==> src/rtl/robot_icon_pipe.sv <==
// Robot icon overlay pipeline.
// Draws an S x S robot icon at the screen position of the robot's world cell.
// The pixel that marks the robot's heading is drawn in a separate colour and
// can blink. Frame-coherent shadow copies of the robot state make sure the
// icon never tears mid-frame. Two register stages give a fixed 2-cycle latency.

module robot_icon_pipe #(
    parameter int          SCALING_FACTOR = 6,
    parameter int          MARGIN_X       = 128,
    parameter int          MARGIN_Y       = 0,
    parameter logic [11:0] BODY_COLOR     = 12'h0F0,
    parameter logic [11:0] HEAD_COLOR     = 12'hF0F,
    parameter int          BLINK_FRAMES   = 30
) (
    input  logic        clk,
    input  logic        reset_n,
    input  logic        frame_start,
    input  logic        pix_valid,
    input  logic [11:0] pixel_row,
    input  logic [11:0] pixel_column,
    input  logic [7:0]  LocX_reg,
    input  logic [7:0]  LocY_reg,
    input  logic [7:0]  BotInfo_reg,
    input  logic        blink_en,
    output logic        icon_valid,
    output logic [11:0] icon,
    output logic        icon_opaque
);

    // 16-bit coordinate arithmetic: the icon's far edge can reach 4096 and the
    // margin is added on top, so 12 bits would wrap into the visible area.
    localparam int CW = 16;

    localparam logic [CW-1:0] SCALE_W  = CW'(SCALING_FACTOR);
    localparam logic [CW-1:0] MARGIN_XW = CW'(MARGIN_X);
    localparam logic [CW-1:0] MARGIN_YW = CW'(MARGIN_Y);

    // Offsets inside the icon never exceed 15, so 4 bits hold them.
    localparam logic [3:0] EDGE_LAST = 4'(SCALING_FACTOR - 1);

    // Middle pixel(s) of an edge: two for even sizes, one for odd sizes.
    localparam logic [3:0] MID_LO = (SCALING_FACTOR % 2 == 0) ? 4'(SCALING_FACTOR / 2 - 1)
                                                              : 4'((SCALING_FACTOR - 1) / 2);
    localparam logic [3:0] MID_HI = (SCALING_FACTOR % 2 == 0) ? 4'(SCALING_FACTOR / 2)
                                                              : 4'((SCALING_FACTOR - 1) / 2);

    localparam logic [7:0] BLINK_LAST = 8'(BLINK_FRAMES - 1);

    // ------------------------------------------------------------------
    // Frame-coherent robot state and blink timing
    // ------------------------------------------------------------------
    logic [7:0] loc_x_q;
    logic [7:0] loc_y_q;
    logic [2:0] orient_q;
    logic [7:0] blink_cnt_q;
    logic       blink_phase_q;
    logic       hide_head;

    // Upper BotInfo bits carry information this block does not draw.
    logic       botinfo_unused;
    assign botinfo_unused = ^BotInfo_reg[7:3];

    // Shadow copies of the robot position/heading, refreshed only at frame start.
    always_ff @(posedge clk) begin
        if (!reset_n) begin
            loc_x_q  <= '0;
            loc_y_q  <= '0;
            orient_q <= '0;
        end else if (frame_start) begin
            loc_x_q  <= LocX_reg;
            loc_y_q  <= LocY_reg;
            orient_q <= BotInfo_reg[2:0];
        end
    end

    // Frame counter and phase toggling every BLINK_FRAMES frames while blinking is on.
    always_ff @(posedge clk) begin
        if (!reset_n || !blink_en) begin
            blink_cnt_q   <= '0;
            blink_phase_q <= 1'b0;
        end else if (frame_start) begin
            if (blink_cnt_q == BLINK_LAST) begin
                blink_cnt_q   <= '0;
                blink_phase_q <= ~blink_phase_q;
            end else begin
                blink_cnt_q <= blink_cnt_q + 8'd1;
            end
        end
    end

    // Gating on the live blink_en makes the head reappear as soon as blinking stops.
    assign hide_head = blink_en & blink_phase_q;

    // ------------------------------------------------------------------
    // Stage 0: position test against the current shadow state
    // ------------------------------------------------------------------
    logic [CW-1:0] origin_x;
    logic [CW-1:0] origin_y;
    logic [CW-1:0] col_ext;
    logic [CW-1:0] row_ext;
    logic [CW-1:0] dx_full;
    logic [CW-1:0] dy_full;
    logic          inside_x;
    logic          inside_y;

    // Screen origin of the icon and the pixel's unsigned offset from it; the
    // explicit >= test keeps pixels left/above the icon from wrapping inside.
    always_comb begin
        origin_x = MARGIN_XW + SCALE_W * {8'd0, loc_x_q};
        origin_y = MARGIN_YW + SCALE_W * {8'd0, loc_y_q};
        col_ext  = {4'd0, pixel_column};
        row_ext  = {4'd0, pixel_row};
        dx_full  = col_ext - origin_x;
        dy_full  = row_ext - origin_y;
        inside_x = (col_ext >= origin_x) && (dx_full < SCALE_W);
        inside_y = (row_ext >= origin_y) && (dy_full < SCALE_W);
    end

    // ------------------------------------------------------------------
    // Stage 1 register
    // ------------------------------------------------------------------
    logic       s1_valid;
    logic       s1_inside;
    logic [3:0] s1_dx;
    logic [3:0] s1_dy;
    logic [2:0] s1_orient;
    logic       s1_hide;

    // Capture the geometric result together with the state it was judged against.
    always_ff @(posedge clk) begin
        if (!reset_n) begin
            s1_valid  <= 1'b0;
            s1_inside <= 1'b0;
            s1_dx     <= '0;
            s1_dy     <= '0;
            s1_orient <= '0;
            s1_hide   <= 1'b0;
        end else begin
            s1_valid  <= pix_valid;
            s1_inside <= pix_valid & inside_x & inside_y;
            s1_dx     <= dx_full[3:0];
            s1_dy     <= dy_full[3:0];
            s1_orient <= orient_q;
            s1_hide   <= hide_head;
        end
    end

    // ------------------------------------------------------------------
    // Stage 1 -> 2: head pixel classification and colour
    // ------------------------------------------------------------------
    logic        mid_x;
    logic        mid_y;
    logic        is_head;
    logic [11:0] s1_color;

    // Pick the heading marker pixels for the captured orientation.
    always_comb begin
        mid_x   = (s1_dx == MID_LO) || (s1_dx == MID_HI);
        mid_y   = (s1_dy == MID_LO) || (s1_dy == MID_HI);
        is_head = 1'b0;
        case (s1_orient)
            3'd0: is_head = (s1_dy == 4'd0)      && mid_x;
            3'd1: is_head = (s1_dy == 4'd0)      && (s1_dx == EDGE_LAST);
            3'd2: is_head = (s1_dx == EDGE_LAST) && mid_y;
            3'd3: is_head = (s1_dx == EDGE_LAST) && (s1_dy == EDGE_LAST);
            3'd4: is_head = (s1_dy == EDGE_LAST) && mid_x;
            3'd5: is_head = (s1_dy == EDGE_LAST) && (s1_dx == 4'd0);
            3'd6: is_head = (s1_dx == 4'd0)      && mid_y;
            default: is_head = (s1_dx == 4'd0)   && (s1_dy == 4'd0);
        endcase

        s1_color = 12'h000;
        if (s1_inside) begin
            s1_color = (is_head && !s1_hide) ? HEAD_COLOR : BODY_COLOR;
        end
    end

    // ------------------------------------------------------------------
    // Stage 2 register (outputs)
    // ------------------------------------------------------------------

    // Register the final colour; transparent pixels are forced to black.
    always_ff @(posedge clk) begin
        if (!reset_n) begin
            icon_valid  <= 1'b0;
            icon        <= 12'h000;
            icon_opaque <= 1'b0;
        end else begin
            icon_valid  <= s1_valid;
            icon        <= s1_color;
            icon_opaque <= s1_inside;
        end
    end

endmodule

==> config.mk <==
export PLATFORM = asap7
export DESIGN_NAME = robot_icon_pipe
export DESIGN_NICKNAME = d
export VERILOG_FILES = /design/src/rtl/robot_icon_pipe.sv
export SDC_FILE = /design/constraint.sdc
export NUM_CORES = 1
export LEC_CHECK = 0
export BUFFER_PORTS_ARGS = -buffer_cell BUFx2_ASAP7_75t_R
export CORE_UTILIZATION = 55
export CORNER = TC
export DETAILED_ROUTE_END_ITERATION = 8
export HOLD_SLACK_MARGIN = 8.0
export PLACE_DENSITY = 0.83
export SYNTH_ARGS = -nofsm -noshare
export SYNTH_HDL_FRONTEND = slang
export SYNTH_SLANG_ARGS = --single-unit
==> constraint.sdc <==
# times in ps, capacitances in fF
create_clock -name clk -period 1291 [get_ports clk]
set_clock_uncertainty 10 [all_clocks]
set_input_delay 129.1 -clock clk [delete_from_list [all_inputs] [get_ports clk]]
set_output_delay 129.1 -clock clk [all_outputs]
set_load 0.5 [all_outputs]
Yosys cells after proc, flatten, opt, wreduce, memory -nomap -nowiden
Index checks and enable logic that the tools add are counted.

operators by class
  $add $sub $neg = 4
  multipliers = 2
  muxes and demuxes = 3
  $lt $le $gt $ge = 4
  equality and inequality tests = 13
  bitwise gates (word level) = 4
  reductions and logical operators = 22

operator list
  operator                                                     count
  less-than comparator 16 x 3 -> 1 bit, second input constant  2
  multiplier 2 x 8 -> 10 bit, first input constant             2
  equality test 4 x 2 -> 1 bit, second input constant          4
  subtractor 12 x 11 -> 13 bit                                 1
  subtractor 12 x 12 -> 13 bit                                 1
  adder 8 x 11 -> 12 bit, first input constant                 1
  greater-or-equal comparator 12 x 11 -> 1 bit                 1
  greater-or-equal comparator 12 bit                           1
  2-to-1 mux 12 bit                                            1
  logical AND 1 bit                                            11
  equality test 3 bit, second input constant                   3
  adder 8 x 1 -> 8 bit, second input constant                  1
  equality test 4 x 3 -> 1 bit, second input constant          2
  equality test 8 x 5 -> 1 bit, second input constant          1
  logical NOT 4 bit                                            2
  2-to-1 mux 8 bit                                             1
  one-hot mux 1 bit (7 select lines)                           1
  equality test 3 x 2 -> 1 bit, second input constant          2
  AND reduction 2 bit                                          2
  AND 1 bit                                                    3
  equality test 3 x 1 -> 1 bit, second input constant          1
  logical NOT 1 bit                                            3
  logical NOT 3 bit                                            1
  logical OR 1 bit                                             3
  inverter 1 bit                                               1

word-level totals
  input port bits = 53
  logic and storage cells = 66
  register bits after elaboration = 56
  output and inout bits = 14

Depth between registers and ports, before layout
Gate-level depths: netlist (run 1).

  depth after elaboration = 7
  mapped depth = 15
  gate-level depth less buffers = 14

Worst setup path before layout (run 1)
No wires, ideal clock.

  path type = input to register
  start point = in pixel_row[1]
  end point = reg s1_inside
  data required time = 1,260.9 ps
  arrival = 479.5 ps
  path slack = 781.4 ps
  buffers on the path = 0
  cell stages on the path = 14
  cell sequence = NOR2x1 > FAx1 > INVx1 > FAx1 > INVx1 > FAx1 > MAJx2 > OA31x2 > OR4x1 > AND3x1 > OR3x1 > AO32x1 > NAND2x1 > OA211x2

between the ends
  word-level cells in the longest chain between the ends = 4
  elaborated cells between the ends (all ways) = 5

RTL lines
  element                               line  RTL
  start: declaration                    19    input logic [11:0] pixel_row,
  subtractor 12 x 11 -> 13 bit          114   dy_full = row_ext - origin_y;
  less-than comparator 16 x 3 -> 1 bit  116   inside_y = (row_ext >= origin_y) && (dy_full < SCALE_W);
  logical AND 1 bit (*)                 116
  AND 1 bit (*)                         140   s1_inside <= pix_valid & inside_x & inside_y;
  end signal: assignment                140
  end: declaration                      123   logic s1_inside;

Mark *: on every way between the ends. The rest lies on a longest branch, timed or not.
A chain may end at the register's enable or synchronous reset.

Final worst setup path (run 1)
  start point = reg loc_y_q[0]
  end point = reg s1_inside

between the ends
  word-level cells in the longest chain between the ends = 5
  elaborated cells between the ends (all ways) = 6

RTL lines
  element                               line  RTL
  start: declaration                    53    logic [7:0] loc_y_q;
  start signal: assignment              71    loc_y_q <= LocY_reg;
  multiplier 2 x 8 -> 10 bit (*)        110   origin_y = MARGIN_YW + SCALE_W * {8'd0, loc_y_q};
  subtractor 12 x 11 -> 13 bit          114
  less-than comparator 16 x 3 -> 1 bit  116
  logical AND 1 bit (*)                 116
  AND 1 bit (*)                         140

Marks and branches as above.

==> results of run 1 <==
state kept, by name (all words and copies together), names as in the netlist:
name           cells
s1_valid           1
loc_x_q            8
blink_phase_q      1
s1_dx              4
s1_hide            1
blink_cnt_q        8
s1_inside          1
loc_y_q            8
icon_valid         1
orient_q           3
icon               2
icon_opaque        1
s1_orient          3
s1_dy              4
per-layer routing:
metal / vias to the layer above / track usage / share of wire
M4: 33 / 0.0282 / 0.093
M1: 1454 / - / -
M7: - / 0 / 0
M6: 0 / 0 / 0
M5: 0 / 0.0206 / 0.038
M3: 153 / 0.160 / 0.50
M2: 1825 / 0.156 / 0.36
power by group through the flow:
stage / logic [mW] / clock network [mW] / registers (mW)
after floorplan: 0.0419 / 0 / 0.0481
after global placement: 0.0442 / 0 / 0.0498
after detailed placement: 0.0450 / 0 / 0.0499
after CTS: 0.0451 / 0.0283 / 0.0480
after global routing: 0.0471 / 0.0294 / 0.0483
final: 0.0450 / 0.0280 / 0.0480
worst paths after layout:
path | to | slack (ps) | cells past startpoint
setup / recovery | s1_inside$_SDFF_PN0_ | 774 | 14
hold / removal | s1_hide$_SDFF_PN0_ | 47 | 2
setup reg to reg | s1_inside$_SDFF_PN0_ | 774 | 14
hold reg to reg | s1_hide$_SDFF_PN0_ | 47 | 2
cell usage after synthesis, types with 5 or more instances:
| cell type | instances |
|---|---|
| BUFx2 | 22 |
| AO21x1 | 14 |
| AND2x2 | 25 |
| INVx1 | 48 |
| AND3x1 | 23 |
| AOI21x1 | 7 |
| OR4x1 | 7 |
| OAI21x1 | 7 |
| OA211x2 | 26 |
| OR2x2 | 7 |
| DFFHQNx1 | 46 |
| BUFx3 | 5 |
| XOR2x2 | 8 |
| OR3x1 | 24 |
| FAx1 | 6 |
| XNOR2x2 | 23 |
| NOR2x1 | 11 |
| OA21x2 | 19 |
| NAND2x1 | 36 |
worst register-to-register path: stages, from the launching register on:
cell and delay (ps):
DFFHQNx1 90, XOR2x2 50, FAx1 20, INVx1 20
FAx1 22, INVx1 17, FAx1 29, MAJx2 46
OA31x2 29, OR4x1 46, AND3x1 30, OR3x1 33
AO32x1 32, NAND2x1 12, OA211x2 27
cells by family after synthesis:
family | share of synthesized area
flops | 0.268
fa+ha+maj | 0.0270
buf+inv | 0.0922
compound gates | 0.232
xor+xnor | 0.106
simple gates | 0.275
cell type report:
type / count / area [um^2]
clock buffer: 6 / 0.802
clock inverter: 2 / 0.423
fill: 477 / 34.3
inverter: 49 / 2.17
multi-input combinational: 285 / 32.1
sequential: 46 / 13.4
tap: 70 / 2.04
timing repair buffer: 62 / 4.53
through the flow:
step                instance area, um^2  hold WS [ps]
global placement                   54.3          50.4
finish                             55.5          46.7
floorplan                          50.1          50.3
detailed placement                 54.3          51.1
CTS                                55.5          46.2
global route                       55.5          51.5
==> impl_results.md, run 1 <==
- Clock latency of the later-clocked register in the worst-skew pair: just under 60 ps
- CP startpoint kind: register
- Setup_tns: 0 ps
- Sequential share of the synthesized area: 0.268
- Worst relative slew slack: 0.618
- Net load switching power: just under 0.04 mW
- Std-Cell Core Area: 89.8 um^2
- Worst Path Class, Setup: reg -> reg
- Row count: 35
- Wire length of the first global-routing pass: around 1.4 mm
- Post-route clock period utilization: 0.400
- Number of maximum-capacitance violations: 0
- Static Leak: between 40 and 50 nW
- Effective utilization at floorplan: 0.558
- Total wire length after detailed routing: around 810 um
- Cell area after technology mapping: about 50 um^2
- Area share of the largest cell type after synthesis: 0.268
- Remaining DRCs: 0
- Class of the worst hold path: reg -> reg
- Worst min-delay path startpoint: blink_phase_q$_SDFFE_PP0P_
- RSZ-0062 raised after global routing: no
- Number of hold violations in the final report: 0
- Cts bufs inserted: 5
- Relative contribution of the clock network to total power: 0.231
- M3 WL: 408 um
- Via Count: roughly 3500
- Hold Buf Count CTS: 0
- Layout Cells excl Fill: 520
- Vias per std cell: 6.66
- CP delay by family, top: simple AND/OR/NAND/NOR gates
- Largest stage delay on the critical path: 90 ps
- Critical Path Slowest Stage Cell: DFFHQNx1
- Cell seen most often among critical-path stages: FAx1
- Ys async rst share: 0
- Cell accounting for the most synthesized area: DFFHQNx1
- Mapped Avg Cell Area: between 0.1 and 0.15 um^2
- Placement Setup Slack: 735 ps
- Crit. End Element: register
- DIE AREA: ~130 um^2
- Slew Viols, Final: 0
- Worst-path fanout max: 8
- Number of top-level design ports: 67
- Minimum clock period after layout: 517 ps
- Port-buffer cells: between 60 and 70
- Resized cells post-CTS: 0
- Commonest non-fill, non-tap cell in the layout: BUFx2
- Core Util, Final: 0.618
- Average wire length per cell after detail routing: 1.56 um
- Count of inserted antenna diode cells: 0
- Clock-pin transition on the worst setup and hold timing paths: about 47 ps
- Count of buffering cells on the critical path with inverters included: 2
- Outcome: completed
- Final setup margin: just under 800 ps
- WL M4: 75 um
- GP Congestion: ~0.52
- Clock root buffer: BUFx2
- DIE HEIGHT: between 10 and 15 um
- Share of final-layout standard cells stronger than drive strength 1: 0.436
- Register bit total from synthesis: 46
- Relative contribution of sequential cells to total power: 0.397
- Number of nets in the layout: slightly above 500
- Yosys synthesis warning count: 1
- FF-to-FF Start: loc_y_q[0]$_SDFFE_PN0P_
- Total instance count after detailed placement: ~510
- Logic gate share of total power: 0.372
- Width of the die: 11.5 um
- Required time at the worst-slack endpoint: approximately 1300 ps
- Half-perimeter wire length after placement: 661 um
- Pin count of the biggest net entering global routing: 42
- Int Pwr: roughly 0.08 mW
- Max Buffers Root-to-Sink: 2
- Net count of the mapped netlist: ~470
- Post-synthesis to final-layout area growth: 10.7%
- Worst-path cell chain: XOR2x2, FAx1, INVx1, FAx1, INVx1, FAx1, MAJx2, OA31x2, OR4x1, AND3x1, OR3x1, AO32x1, NAND2x1, OA211x2
- Achievable Freq: a little under 2 GHz
- Pin slew with the least headroom to its limit: 122 ps
- Number of distinct library cells after synthesis: 43
- Overflow left after global routing: 0
- Number of DRC markers after the initial detailed-route iteration: between 60 and 70
- Power density relative to cell area: approximately 2200 nW/um^2
- Number of clock sinks: 46
- Total setup buffers inserted after CTS: 0
- Post-Synthesis Cells: 410
- Clock tree from TritonCTS: done
- Number of routed nets with antenna violations: 0
- Biggest area contributors in the synthesized netlist: DFFHQNx1, XNOR2x2, NAND2x1
- Overall power of the completed layout: ~0.12 mW
- Final setup violation count: 0
- Via count of the first global-routing pass: about 3400
- Critical Path AT: around 560 ps
- Global Route Usage Sum: 0.0752
- Most used DFF post-synth: DFFHQNx1
- Most used cells in the layout excluding fill and tap cells: BUFx2, INVx1, DFFHQNx1
- DRT Pass-1 Iters: 3
- Switching power as a share of total power: 0.323
- Maximum ir drop on the vdd rail: approximately 0.67 mV
- Setup crit start: loc_y_q[0]$_SDFFE_PN0P_
- Wire length the detailed router placed on M2: slightly below 300 um
- CTS HTree Levels: 2
Power figures use the tool's default switching activity.
==> inputs of run 2 (changes only) <==
--- a/config.mk
+++ b/config.mk
@@ -6,11 +6,11 @@
 export NUM_CORES = 1
 export LEC_CHECK = 0
 export BUFFER_PORTS_ARGS = -buffer_cell BUFx2_ASAP7_75t_R
-export CORE_UTILIZATION = 55
+export CORE_UTILIZATION = 52
 export CORNER = TC
 export DETAILED_ROUTE_END_ITERATION = 8
 export HOLD_SLACK_MARGIN = 8.0
-export PLACE_DENSITY = 0.83
+export PLACE_DENSITY = 0.82
 export SYNTH_ARGS = -nofsm -noshare
 export SYNTH_HDL_FRONTEND = slang
 export SYNTH_SLANG_ARGS = --single-unit
==> constraint.sdc (replaced) <==
# times in ps, capacitances in fF
create_clock -name clk -period 470 [get_ports clk]
set_clock_uncertainty 10 [all_clocks]
set_input_delay 47 -clock clk [delete_from_list [all_inputs] [get_ports clk]]
set_output_delay 47 -clock clk [all_outputs]
set_load 0.5 [all_outputs]
==> run 2 against run 1 <==
Net effect: the run now ends with setup timing unresolved; sequential share of layout area fell by 1.3 points; die area increased by 4.7%; design area rose by 5.5%; first-iteration DRC count increased by 61%; critical endpoint unchanged; largest cell class unchanged; highest routed layer unchanged.
==> impl_results.md, run 2 (synthesis results as in run 1) <==
- Class of the worst hold path: in -> reg
- Largest registers: blink_cnt_q x8, loc_x_q x8, loc_y_q x8
- Static Leak: 48.5 nW (+8.6%)
- Half-perimeter wire length after placement: 685 um (+3.7%)
- Crit. End Element: register
- Commonest non-fill, non-tap cell in the layout: BUFx2
- Setup crit start: loc_y_q[0]$_SDFFE_PN0P_
- Clock tree from TritonCTS: done
- Wire length of the first global-routing pass: 1.46 mm (+6.2%)
- Max Buffers Root-to-Sink: 2 (unchanged)
- GP Congestion: 0.557 (+6.2%)
- Effective utilization at floorplan: 0.528 (-0.0305)
- Port-buffer cells: 61 (unchanged)
- Outcome: finished, violations left
- Core Util, Final: 0.616 (-0.00137)
- Number of nets in the layout: 552 (+8.7%)
- Final setup margin: -8.76 ps (-783 ps)
- Overflow left after global routing: 0 (unchanged)
- DIE AREA: 140 um^2 (+4.7%)
- Via count of the first global-routing pass: 3525 (+4.4%)
- Post-synthesis to final-layout area growth: 16.8%
- Number of hold violations in the final report: 0 (unchanged)
- Number of top-level design ports: 67 (unchanged)
- Count of inserted antenna diode cells: 0 (unchanged)
- Worst relative slew slack: 0.622 (+0.00403)
- Number of routed nets with antenna violations: 0 (unchanged)
- Share of final-layout standard cells stronger than drive strength 1: 0.488 (+0.0523)
- Required time at the worst-slack endpoint: 506 ps (-827 ps)
- Minimum clock period after layout: 479 ps (-38.2 ps)
- RSZ-0062 raised after global routing: yes
- DRT Pass-1 Iters: 3 (unchanged)
- Clock root buffer: BUFx2
- Most used cells in the layout excluding fill and tap cells: BUFx2, INVx1, DFFHQNx1
- Worst Hold Slack: 14.2 ps (-32.5 ps)
- Final Cell Area: 58.6 um^2 (+5.5%)
- Maximum ir drop on the vdd rail: 1.69 mV (+150%)
- CTS HTree Levels: 2 (unchanged)
- Final setup violation count: 1 (+1)
- Average wire length per cell after detail routing: 1.49 um (-4.4%)
- Total wire length after detailed routing: 843 um (+4.1%)
- CP startpoint kind: register
- Width of the die: 11.8 um (+2.3%)
- Clock-pin transition on the worst setup and hold timing paths: 46 ps (about the same)
- Vias per std cell: 6.48 (-2.7%)
- Pin count of the biggest net entering global routing: 41 (-2.4%)
- Via Count: 3668 (+5.9%)
- FF-to-FF Start: loc_y_q[0]$_SDFFE_PN0P_
- Resized cells post-CTS: 0 (unchanged)
- Post-route clock period utilization: 1.02 (+0.618)
- Pin slew with the least headroom to its limit: 121 ps (-1.29 ps)
- Clock latency of the later-clocked register in the worst-skew pair: 59 ps (about the same)
- Remaining DRCs: 0 (unchanged)
- Cts bufs inserted: 5 (unchanged)
- Power density relative to cell area: 5570 nW/um^2 (+160%)
- Worst-path fanout max: 4 (-4)
- Number of maximum-capacitance violations: 0 (unchanged)
- Number of DRC markers after the initial detailed-route iteration: 106 (+61%)
- Std-Cell Core Area: 95.0 um^2 (+5.8%)
- Slew Viols, Final: 0 (unchanged)
- Violations in the final reports: setup timing
- Achievable Freq: 2.09 GHz (+8.0%)
- Number of clock sinks: 46 (unchanged)
- Row count: 36 (+2.9%)
- Worst min-delay path startpoint: blink_en
- Global Route Usage Sum: 0.0778 (+0.00264)
- Critical Path AT: 515 ps (-45 ps)
- DIE HEIGHT: 11.8 um (+2.3%)
- Cell area after placement: 55.8 um^2 (+2.9%)
- Worst Path Class, Setup: reg -> reg
run 2: what timing repair did:
action / 4_1_cts / 5_1_grt
hold buffers: 25 / 1
pin swaps: 0 / 0
endpoints found under the hold margin: 28 / 1
setup buffers: 1 / 0
setup endpoints to repair: 1 / 1
cloned: 0 / 0
run 2: worst paths after layout:
| check | endpoint | slack, ps | cells past startpoint |
|---|---|---|---|
| worst max-delay path | s1_inside$_SDFF_PN0_ | -9 | 14 |
| worst min-delay path | blink_cnt_q[6]$_SDFFE_PP0P_ | 14 | 3 |
| worst max register to register | s1_inside$_SDFF_PN0_ | -9 | 14 |
| worst min register to register | icon_valid$_SDFF_PN0_ | 49 | 2 |
run 2: cell type report:
cell class,count,area [um^2]
clock inverter,2,0.190
sequential,46,13.4
clock buffer,6,0.569
fill,475,36.4
inverter,49,2.17
multi-input combinational,285,32.1
timing repair buffer,106,8.00
tap,72,2.10
run 2: per-stage QoR:
step | TNS (ps) | setup slack [ps] | cells | total power [mW]
4_1_cts | -10.5 | -10.5 | 565 | 0.327
6_report | -8.76 | -8.76 | 566 | 0.326
3_3_place_gp | -4.62 | -4.62 | 531 | 0.263
5_1_grt | -25.3 | -25.3 | 566 | 0.336
2_1_floorplan | -2.75 | -2.75 | 410 | 0.247
3_5_place_dp | -10.6 | -10.6 | 531 | 0.265
run 2: critical path, stage by stage (launching register included):
cell and delay (ps):
DFFHQNx1 72, XOR2x2 43, FAx1 19, INVx1 19
FAx1 21, INVx1 17, FAx1 24, MAJx2 40
OA31x2 29, OR4x1 46, AND3x2 27, OR3x1 30
AO32x1 31, NAND2x1 11, OA211x2 27
run 2: per-layer routing:
layer / vias up / global-route usage / wire (um)
M1: 1544 / - / -
M2: 1937 / 0.167 / 313
M3: 153 / 0.167 / 433
M4: 34 / 0.0215 / 66
M5: 0 / 0.0223 / 30
M6: 0 / 0 / 0
M7: - / 0 / 0
run 2: report_power, final:
group | leakage [nW] | switching [mW] | total, mW | internal (mW)
clock | 0.878 | 0.0399 | 0.0621 | 0.0222
sequential | 10.3 | 0.00693 | 0.129 | 0.122
combinational | 37.3 | 0.0604 | 0.135 | 0.0748
==> inputs of run 3 (changes only) <==
--- a/config.mk
+++ b/config.mk
@@ -6,7 +6,9 @@
 export NUM_CORES = 1
 export LEC_CHECK = 0
 export BUFFER_PORTS_ARGS = -buffer_cell BUFx2_ASAP7_75t_R
-export CORE_UTILIZATION = 52
+export CELL_PAD_IN_SITES_DETAIL_PLACEMENT = 1
+export CELL_PAD_IN_SITES_GLOBAL_PLACEMENT = 2
+export CORE_UTILIZATION = 33
 export CORNER = TC
 export DETAILED_ROUTE_END_ITERATION = 8
 export HOLD_SLACK_MARGIN = 8.0
==> run 3 against run 2 <==
Net effect: the flow still finishes with violations (setup timing); critical path depth stayed put; clock power increased by 15%; first-iteration DRC count decreased by 52%; non-clock buffer count down 1; sequential share of layout area fell by 0.25 points; clock-buffer cell count up 1.
==> impl_results.md, run 3 (synthesis results as in run 1) <==
- Overall power of the completed layout: 0.337 mW (+3.2%)
- Endpoint of the worst register-to-register path: s1_inside$_SDFF_PN0_
- Share of final-layout standard cells stronger than drive strength 1: 0.487 (-0.00104)
- Number of inserted filler cells in the final layout: 965 (+100%)
- Power density relative to cell area: 5680 nW/um^2 (+2.0%)
- Class of the worst hold path: in -> reg
- Int Pwr: 0.229 mW (+4.6%)
- Logic gate share of total power: 0.404 (-0.011)
- DIE AREA: 205 um^2 (+47%)
- Number of routed nets with antenna violations: 0 (unchanged)
- Number of hold violations in the final report: 0 (unchanged)
- Relative contribution of the clock network to total power: 0.212 (+0.022)
- Pin slew with the least headroom to its limit: 119 ps (-2.40 ps)
- Via Count: 3672 (+0.11%)
- Worst relative slew slack: 0.629 (+0.00750)
- Count of inserted antenna diode cells: 0 (unchanged)
- Switching power as a share of total power: 0.319 (-0.00917)
- Via count of the first global-routing pass: 3696 (+4.9%)
- Net load switching power: 0.108 mW (+0.28%)
- Worst-path fanout max: 4 (unchanged)
- Remaining DRCs: 0 (unchanged)
- Max Buffers Root-to-Sink: 2 (unchanged)
- Number of maximum-capacitance violations: 0 (unchanged)
- DIE HEIGHT: 14.3 um (+21%)
- DRT Pass-1 Iters: 2 (-1)
- Port-buffer cells: 61 (unchanged)
- CP delay by family, top: simple AND/OR/NAND/NOR gates
- Critical Path Slowest Stage Cell: DFFHQNx1
- Total wire length after detailed routing: 969 um (+15%)
- CTS HTree Levels: 2 (unchanged)
- Post-route clock period utilization: 1.00 (-0.0170)
- Final setup margin: -0.779 ps (+7.98 ps)
- Row count: 45 (+25%)
- Setup_tns: -0.779 ps (+7.98 ps)
- Count of buffering cells on the critical path with inverters included: 2 (unchanged)
- Number of DRC markers after the initial detailed-route iteration: 51 (-52%)
- GP Congestion: 0.545 (-2.2%)
- Final setup violation count: 1 (unchanged)
- Static Leak: 48.8 nW (+0.73%)
- Number of clock sinks: 46 (unchanged)
- WL M4: 33 um (-50%)
- Clock latency of the later-clocked register in the worst-skew pair: 59 ps (about the same)
- Worst-path cell chain: XOR2x2, FAx1, INVx1, FAx1, INVx1, FAx1, MAJx2, OA31x2, OR4x1, AND3x2, OR3x1, AO32x1, NAND2x1, OA211x2
- FF-to-FF Start: loc_y_q[0]$_SDFFE_PN0P_
- Effective utilization at floorplan: 0.337 (-0.191)
- Cell seen most often among critical-path stages: FAx1
- Relative contribution of sequential cells to total power: 0.384 (-0.011)
- Terminating pin of the worst hold path: s1_dy[0]$_SDFF_PN0_
- Clock-pin transition on the worst setup and hold timing paths: 27 ps (-19 ps)
- Maximum ir drop on the vdd rail: 1.51 mV (-11%)
- Number of nets in the layout: 551 (-0.18%)
- Global Route Usage Sum: 0.0579 (-0.0199)
- Post-synthesis to final-layout area growth: 18.1%
- Setup slack of the most critical reg-to-reg path: -0.8 ps (+8 ps)
- Wire length the detailed router placed on M2: 410 um (+31%)
- Achievable Freq: 2.12 GHz (+1.7%)
- Clock root buffer: BUFx4
- Number of top-level design ports: 67 (unchanged)
- Largest registers: blink_cnt_q x8, loc_x_q x8, loc_y_q x8
- Std-Cell Core Area: 149 um^2 (+57%)
- Worst r2r path cells: 14 (unchanged)
- RSZ-0062 raised after global routing: yes
- Slew Viols, Final: 0 (unchanged)
- Overflow left after global routing: 0 (unchanged)
- Minimum clock period after layout: 471 ps (-7.98 ps)
- Pin count of the biggest net entering global routing: 41 (unchanged)
- Critical Path AT: 509 ps (-6 ps)
- Outcome: finished, violations left
- Worst min-delay path startpoint: pixel_row[0]
- Cts bufs inserted: 5 (unchanged)
- Commonest non-fill, non-tap cell in the layout: BUFx2
- Storage element area: 13.4 um^2 (unchanged)
- Clock tree from TritonCTS: done
- Area taken by multi-input logic gates: 32.1 um^2 (unchanged)
- CP startpoint kind: register
- Resized cells post-CTS: 0 (unchanged)
- Vias per std cell: 6.30 (-2.8%)
- Most used cells in the layout excluding fill and tap cells: BUFx2, INVx1, DFFHQNx1
- Largest stage delay on the critical path: 68 ps (-4 ps)
- Crit. End Element: register
- Number of stages on the worst hold path: 3 (unchanged)
- Violations in the final reports: setup timing
- Required time at the worst-slack endpoint: 508 ps (+2 ps)
- M3 WL: 492 um (+14%)
- Half-perimeter wire length after placement: 773 um (+13%)
- Worst Path Class, Setup: reg -> reg
- Wire length of the first global-routing pass: 1.58 mm (+8.3%)
- Average wire length per cell after detail routing: 1.66 um (+12%)
- Width of the die: 14.3 um (+21%)
run 3: per-layer routing:
layer	GRT usage	vias up	part of all wire
M1	-	1542	-
M7	0	-	0
M4	0.0157	40	0.034
M6	0	0	0
M3	0.127	99	0.51
M5	0.0167	0	0.033
M2	0.119	1991	0.42
run 3: worst max path at each step:
stage                                       start              endpoint  slack, ps  cells past startpoint
final                     loc_y_q[0]$_SDFFE_PN0P_  s1_inside$_SDFF_PN0_       -0.8                     14
after CTS                 loc_y_q[0]$_SDFFE_PN0P_  s1_inside$_SDFF_PN0_         -7                     14
after detailed placement  loc_y_q[0]$_SDFFE_PN0P_  s1_inside$_SDFF_PN0_        -11                     14
after global placement    loc_y_q[1]$_SDFFE_PN0P_  s1_inside$_SDFF_PN0_         -6                     14
after global routing      loc_y_q[0]$_SDFFE_PN0P_  s1_inside$_SDFF_PN0_        -20                     15
after floorplan           loc_y_q[2]$_SDFFE_PN0P_  s1_inside$_SDFF_PN0_         -3                     13
run 3: metrics by stage:
stage                     setup slack [ps]  utilization  instance area, um^2  std cells  hold slack (ps)
after CTS                            -7.47        0.397                 59.2        582             8.10
after global routing                 -20.2        0.398                 59.2        583             8.30
after global placement               -5.78        0.378                 56.3        548             50.9
final                               -0.779        0.398                 59.2        583             11.2
after floorplan                      -2.75            -                 50.2        410             39.6
after detailed placement             -10.9        0.378                 56.3        548             51.8
run 3: worst min-delay path, cell delays in order:
cell	delay (ps)
BUFx2	15
BUFx2	17
AND2x2	17
run 3: final cells by class:
cell class | instances | share of cell area
tap | 90 | 0.0443
sequential | 46 | 0.226
clock inverter | 1 | 0.00172
inverter | 49 | 0.0367
clock buffer | 7 | 0.0133
multi-input combinational | 285 | 0.542
timing repair buffer | 105 | 0.135
run 3: power groups by stage:
stage,Combinational [mW],Clock [mW],Sequential [mW]
5_1_grt,0.143,0.0762,0.130
2_1_floorplan,0.115,0,0.132
4_1_cts,0.137,0.0729,0.129
3_5_place_dp,0.132,0,0.134
3_3_place_gp,0.131,0,0.134
6_report,0.136,0.0714,0.129
run 3: repair_timing:
action | CTS | global route
hold buffers | 23 | 1
setup buffers | 3 | 0
endpoints found under the hold margin | 27 | 1
endpoints found under the setup margin | 1 | 1
pin swaps | 1 | 1
